File: src/rtl/fp_bcd_out.sv
// Converts one project floating-point word (s, 7-bit e, 15-bit m) into a signed
// 5-digit BCD integer part with status flags: bit-serial shift, then double dabble.
module fp_bcd_out (
    input  logic        clk,
    input  logic        reset,
    input  logic        start,
    input  logic        in_s,
    input  logic [6:0]  in_e,
    input  logic [14:0] in_m,
    output logic        busy,
    output logic        done,
    output logic [19:0] bcd,
    output logic        neg,
    output logic        zero_flag,
    output logic        inf_flag,
    output logic        overflow_flag,
    output logic        inexact_flag
);

    typedef enum logic [2:0] {IDLE, CLASSIFY, SHIFT, BCD, DONE} state_t;

    localparam logic [6:0]  E_ZERO  = 7'h40;
    localparam logic [6:0]  E_INF   = 7'h3F;
    localparam logic [19:0] BCD_SAT = 20'h99999;
    localparam logic [16:0] ACC_MAX = 17'd99999;

    state_t      state;
    state_t      state_next;
    logic        s_q;
    logic [6:0]  e_q;
    logic [14:0] m_q;
    logic [16:0] acc;
    logic [16:0] acc_shift;
    logic [4:0]  cnt;
    logic        left_q;
    logic        inexact_q;
    logic [19:0] dd;
    logic [19:0] dd_adj;
    logic [19:0] dd_next;
    logic        is_special;

    // Cases resolved entirely in CLASSIFY: zero/inf codes, negative e, e >= 17.
    assign is_special = (e_q == E_ZERO) || (e_q == E_INF) || e_q[6] || (e_q > 7'd16);

    always_ff @(posedge clk) begin
        if (reset) state <= IDLE;
        else       state <= state_next;
    end

    always_comb begin
        state_next = state;
        acc_shift  = left_q ? {acc[15:0], 1'b0} : {1'b0, acc[16:1]};
        dd_adj     = dd;
        for (int i = 0; i < 5; i++) begin
            if (dd[4*i +: 4] >= 4'd5) dd_adj[4*i +: 4] = dd[4*i +: 4] + 4'd3;
        end
        dd_next = {dd_adj[18:0], acc[16]};
        busy    = (state == CLASSIFY) || (state == SHIFT) || (state == BCD);
        done    = (state == DONE);
        case (state)
            IDLE:     if (start) state_next = CLASSIFY;
            CLASSIFY: begin
                if (is_special)          state_next = DONE;
                else if (e_q == 7'd14)   state_next = BCD;
                else                     state_next = SHIFT;
            end
            SHIFT: begin
                if (cnt == 5'd1) state_next = (acc_shift > ACC_MAX) ? DONE : BCD;
            end
            BCD:      if (cnt == 5'd16) state_next = DONE;
            DONE:     state_next = IDLE;
            default:  state_next = IDLE;
        endcase
    end

    always_ff @(posedge clk) begin
        if (reset) begin
            s_q           <= 1'b0;
            e_q           <= '0;
            m_q           <= '0;
            acc           <= '0;
            cnt           <= '0;
            left_q        <= 1'b0;
            inexact_q     <= 1'b0;
            dd            <= '0;
            bcd           <= '0;
            neg           <= 1'b0;
            zero_flag     <= 1'b0;
            inf_flag      <= 1'b0;
            overflow_flag <= 1'b0;
            inexact_flag  <= 1'b0;
        end else begin
            case (state)
                IDLE: begin
                    if (start) begin
                        s_q           <= in_s;
                        e_q           <= in_e;
                        m_q           <= in_m;
                        neg           <= 1'b0;
                        zero_flag     <= 1'b0;
                        inf_flag      <= 1'b0;
                        overflow_flag <= 1'b0;
                        inexact_flag  <= 1'b0;
                    end
                end
                CLASSIFY: begin
                    if (e_q == E_ZERO) begin
                        zero_flag <= 1'b1;
                        bcd       <= '0;
                    end else if (e_q == E_INF) begin
                        inf_flag <= 1'b1;
                        bcd      <= BCD_SAT;
                        neg      <= ~s_q;
                    end else if (e_q[6]) begin
                        bcd          <= '0;
                        inexact_flag <= (m_q != 15'd0);
                    end else if (e_q > 7'd16) begin
                        overflow_flag <= 1'b1;
                        bcd           <= BCD_SAT;
                        neg           <= ~s_q;
                    end else begin
                        acc       <= {2'b00, m_q};
                        left_q    <= (e_q > 7'd14);
                        cnt       <= (e_q > 7'd14) ? (e_q[4:0] - 5'd14) : (5'd14 - e_q[4:0]);
                        inexact_q <= 1'b0;
                        dd        <= '0;
                    end
                end
                SHIFT: begin
                    acc <= acc_shift;
                    cnt <= cnt - 5'd1;
                    if (!left_q && acc[0]) inexact_q <= 1'b1;
                    // Only left shifts can push the integer part past 99999.
                    if (cnt == 5'd1 && acc_shift > ACC_MAX) begin
                        overflow_flag <= 1'b1;
                        bcd           <= BCD_SAT;
                        neg           <= ~s_q;
                    end
                end
                BCD: begin
                    dd  <= dd_next;
                    acc <= {acc[15:0], 1'b0};
                    cnt <= cnt + 5'd1;
                    if (cnt == 5'd16) begin
                        bcd          <= dd_next;
                        neg          <= ~s_q & (dd_next != 20'd0);
                        inexact_flag <= inexact_q;
                    end
                end
                default: ;
            endcase
        end
    end

endmodule
File: config.mk
export PLATFORM = ihp-sg13g2
export DESIGN_NAME = fp_bcd_out
export DESIGN_NICKNAME = d
export VERILOG_FILES = /design/src/rtl/fp_bcd_out.sv
export SDC_FILE = /design/constraint.sdc
export NUM_CORES = 1
export LEC_CHECK = 0
export ABC_AREA = 1
export BUFFER_PORTS_ARGS = -buffer_cell sg13g2_buf_2
export CORE_MARGIN = 35
export CORE_UTILIZATION = 55
export CTS_CLUSTER_SIZE = 8
export DETAILED_ROUTE_END_ITERATION = 12
export PLACE_DENSITY = 0.85
export SLEW_MARGIN = 40
export SYNTH_ARGS = -nofsm -noshare
export SYNTH_HDL_FRONTEND = slang
export SYNTH_SLANG_ARGS = --single-unit
File: constraint.sdc
create_clock -name clk -period 3.6 [get_ports clk]
set_clock_uncertainty 0.1 [all_clocks]
set_input_delay 0.54 -clock clk [delete_from_list [all_inputs] [get_ports clk]]
set_output_delay 0.54 -clock clk [all_outputs]
set_load 0.1 [all_outputs]
[Yosys cells after proc, flatten, opt, wreduce, memory -nomap -nowiden]
Cells that the tools add are included.
Operators by class
  $add $sub $neg: 9
  order comparisons: 8
  eq/ne operators: 25
  mux-type cells: 66
  bitwise gates (word level): 6
  reductions and logical operators: 30
Operator list (number)
  $mux 20: 10
  $mux 17: 5
  $pmux 20 s3: 1
  $pmux 17 s3: 1
  $pmux 20 s2: 1
  $mux 1: 25
  $mux 5: 5
  $ge 4x3->1 const B: 5
  $reduce_bool 20->1: 1
  $mux 3: 6
  $ne 2x2->1 const B: 9
  $gt 17x17->1 const B: 1
  $add 4x2->4 const B: 4
  $mux 4: 4
  $pmux 5 s3: 1
  $reduce_and 5->1: 3
  $reduce_bool 15->1: 1
  $reduce_and 7->1: 2
  $pmux 3 s4: 1
  $reduce_and 6->1: 2
  $reduce_bool 3->1: 3
  $ne 2x1->1 const B: 4
  $reduce_and 4->1: 2
  $eq 7x4->1 const B: 1
  other kinds (29): 46
Word-level totals
  register bits: 95
  bits of input ports: 26
  output and inout bits: 27

[Depth between registers and ports, before layout]
  depth after elaboration: 7
  gate-level depth with buffers: 15
  depth with buffers taken out: 14

[Least setup slack after synthesis]
OpenSTA, ideal clock, no wires.
  kind: reg2out
  start point: reg state[2]
  end point: out done
  data arrival time: 1213 ps
  data required time: 2960 ps
  slack: 1747 ps
  cell stages (with the launch flop): 3
  buffers on the path: 0
  cells stage by stage: dfrbpq_1 > inv_1 > nor3_1
On the way
  longest elaborated chain between the ends: 1
RTL lines
  start: declaration: line 27  | state_t state;
  start signal: assignment: line 47  | else state <= state_next;
  $eq 3x3->1: line 59  | done = (state == DONE);
  end: declaration: line 11  | output logic done,
No other way between the ends.

[Worst setup path in the final report]
  start point: reg left_q
  end point: reg bcd[19]
On the way
  longest elaborated chain between the ends: 5
RTL lines
  start: declaration: line 35  | logic left_q;
  start signal: assignment: line 123  | left_q <= (e_q > 7'd14);
  $mux 17: line 52  | acc_shift = left_q ? {acc[15:0], 1'b0} : {1'b0, acc[16:1]};
  $gt 17x17->1: line 134  | if (cnt == 5'd1 && acc_shift > ACC_MAX) begin
  $logic_and 1x1->1: line 134
  $ne 2x1->1 (no source line)
  $reduce_and 4->1 (no source line)
  end signal: assignment: line 145  | bcd <= dd_next;
  end: declaration: line 12  | output logic [19:0] bcd,
No other way between the ends.
A chain may end at the register's enable or synchronous reset.

==> run summary <==
H-tree depth: 4
Max clock buf depth: 2
final number of setup-violating endpoints: 0
I/O pin cnt: 53
pwr/cell area: 354 nW/µm²
WP data arrival: 2.18 ns
dpl hpwl: 15300 µm
PnR worst setup slack: 1.54 ns
post-DR vias/cell: 5.83
Chip Height: 205 µm
kind of critical path: register to register
Synth warnings: 1
Root Driver: buf_4
highest clock rate: 486 MHz
slowest stage delay, CP: 0.22 ns
Core Area: 17300 µm²
first-pass GRT wire length: 30500 µm
Min Hold Slack: 0.201 ns
Seq pwr share: 0.480
# rows: 34
routed len/inst: 21.8 µm
pre-CTS WS: 1.60 ns
Critical Path RT: 3.73 ns
unrepaired setup endpoints after global routing: false
Mapped Area: 9990 µm²
commonest non-fill, non-tap cells in the layout: nor2_1 (103), dfrbpq_1 (95), tiehi (95), nand2_1 (90), a21oi_1 (88)
outcome: finished, violations left
final WL: 19200 µm
Final nets: 909
critical path cell sequence: buf_1 > buf_1 > o21ai_1 > nand2_1 > nand2_1 > nand2_1 > nand2_1 > nand3_1 > a21oi_2 > buf_1 > buf_1 > nand2_1 > nand2_1 > nor2_2
Diodes inserted: 0
final worst-path cycle share: 0.571
Critical-path top delay cell: buf_1
combinational group share of total power: 0.373
placer congestion estimate: 0.506
routed via count: 5141
startpoint types: register
Mean Syn Cell Area: 14.2 µm²
total power: 4.05 mW
VDD IR-drop max: 5.02 mV
dominant cell type by count on the critical path: nand2_1
DRC: 0
Synth Register Bits: 95
CP Max Fanout: 8
number of port buffers: 52
tap cell count: 0
register area share after synthesis: 0.466
slew margin rel.: 0.867
critical path's top delay family: buffers and inverters
sw power: 1.48 mW
most common cell after layout, fill and taps aside: nor2_1
vias in the first global route: 4866
Syn Inst Count: 705
Total GRT Usage: 0.0610
full die area: 41900 µm²
area added between synthesis and finish: 14.5%
hold_buf cts: 0
final instance area: 11400 µm²
Detail Route Antenna Nets: 0
Sink Count: 95
failing checks: max-fanout violations
CP Capture Type: register
Reg clk slew, reported paths: 0.04 ns
effective utilization at floorplan: 0.578
Clk Latency, worst-skew pair: 0.34 ns
largest net degree at the start of global routing: 17
Overflow after GRT: 0
pins over their slew limit: 0
Clk pwr share: 0.147
Final min period: 2.06 ns
worst hold-check path type: register to register
synth unique cells: 33
max-fanout violation count: 1
Initial DRC Count: 319
Final Hold Vio Count: 0
Inserted Clock Buffers: 17
TritonCTS clock tree: done
drt first pass iters: 4
antenna violations before repair: 0
synth top area cells: dfrbpq_1 (47%), a21oi_1 (8.0%), nor2_1 (7.5%)
die width: 205 µm
Lkg Pwr: 419 nW
Post-DP Area: 11000 µm²
number of max-cap violations: 0
Post-CTS Resized: 0
WP buf/inv: 4
Fin Setup TNS: 0 ns
switch share: 0.365
Least-Margin Pin Slew: 0.334 ns
share of post-route cells with drive strength above 1: 0.142
internal power: 2.57 mW
area share of the largest cell type after synthesis: 0.466
Setup Fix Bufs, Post-CTS: 0
area leader, netlist: dfrbpq_1
[state kept, by name, summed over array words and instances, names as in the netlist]
name,cells
bcd,20
dd,20
acc,17
m_q,15
e_q,7
cnt,5
state,3
inexact_flag,1
inexact_q,1
inf_flag,1
left_q,1
neg,1
overflow_flag,1
s_q,1
zero_flag,1
[cell families after synthesis]
| logic type | Yosys count | synth area share |
|---|---|---|
| AO/OA/AOI/OAI | 174 | 0.166 |
| XOR/XNOR | 10 | 0.0145 |
| buffers and inverters | 107 | 0.0855 |
| flip-flops | 95 | 0.466 |
| other | 1 | 0.000727 |
| AND/OR/NAND/NOR | 318 | 0.268 |
[stage by stage]
| step | std cells | utilization |
|---|---|---|
| after global placement | 864 | 0.639 |
| after detailed placement | 864 | 0.639 |
| after global routing | 882 | 0.662 |
| after CTS | 882 | 0.662 |
| final | 882 | 0.662 |
| after floorplan | 799 | - |
[path summary, 6_finish.rpt]
check	to	cells after the start	slack, ns	from
worst max-delay path	bcd[19]	14	1.54	left_q
worst max register to register	bcd[19]	14	1.54	left_q
worst min register to register	zero_flag	2	0.20	zero_flag
worst min-delay path	zero_flag	2	0.20	zero_flag
[worst register-to-register path: stages, from the launching register on]
cell	delay, ns
dfrbpq_1	0.18
buf_1	0.14
buf_1	0.17
o21ai_1	0.17
nand2_1	0.09
nand2_1	0.04
nand2_1	0.06
nand2_1	0.07
nand3_1	0.13
a21oi_2	0.19
buf_1	0.23
buf_1	0.21
nand2_1	0.09
nand2_1	0.05
nor2_2	0.03
[cells in the mapped netlist, drive strengths merged]
| cell type | n |
|---|---|
| nand3b | 6 |
| xnor2 | 8 |
| inv | 73 |
| dfrbpq | 95 |
| nor2b | 8 |
| xor2 | 2 |
| nand2b | 14 |
| nand4 | 3 |
| a21oi | 89 |
| tiehi | 1 |
| and2 | 8 |
| nor3 | 17 |
| nand2 | 111 |
| and3 | 1 |
| nor2 | 131 |
| buf | 34 |
| nand3 | 14 |
| nor4 | 4 |
| o21ai | 61 |
| and4 | 1 |
| a21o | 1 |
| a22oi | 16 |
| a221oi | 7 |
[power by group through the flow]
stage	logic [mW]	clock network (mW)	registers, mW
2_1_floorplan	0.945	0	2.23
3_3_place_gp	1.45	0	1.95
3_5_place_dp	1.49	0	1.96
4_1_cts	1.50	0.609	1.95
5_1_grt	1.64	0.643	1.97
6_report	1.51	0.597	1.95
[per-layer routing]
metal / vias up / track usage / wire (µm)
Metal1: 2638 / - / -
Metal2: 2322 / 0.152 / 9660
Metal3: 177 / 0.0978 / 8560
Metal4: 4 / 0 / 996
Metal5: - / 0 / 20
[layout make-up]
class	count	area, µm²
fill	864	5830
sequential	95	4650
multi-input combinational	502	4470
timing repair buffer	99	813
tie	95	689
inverter	73	414
clock buffer	17	392
clock inverter	1	5.44
No activity file was read; power rests on OpenSTA's default activity.
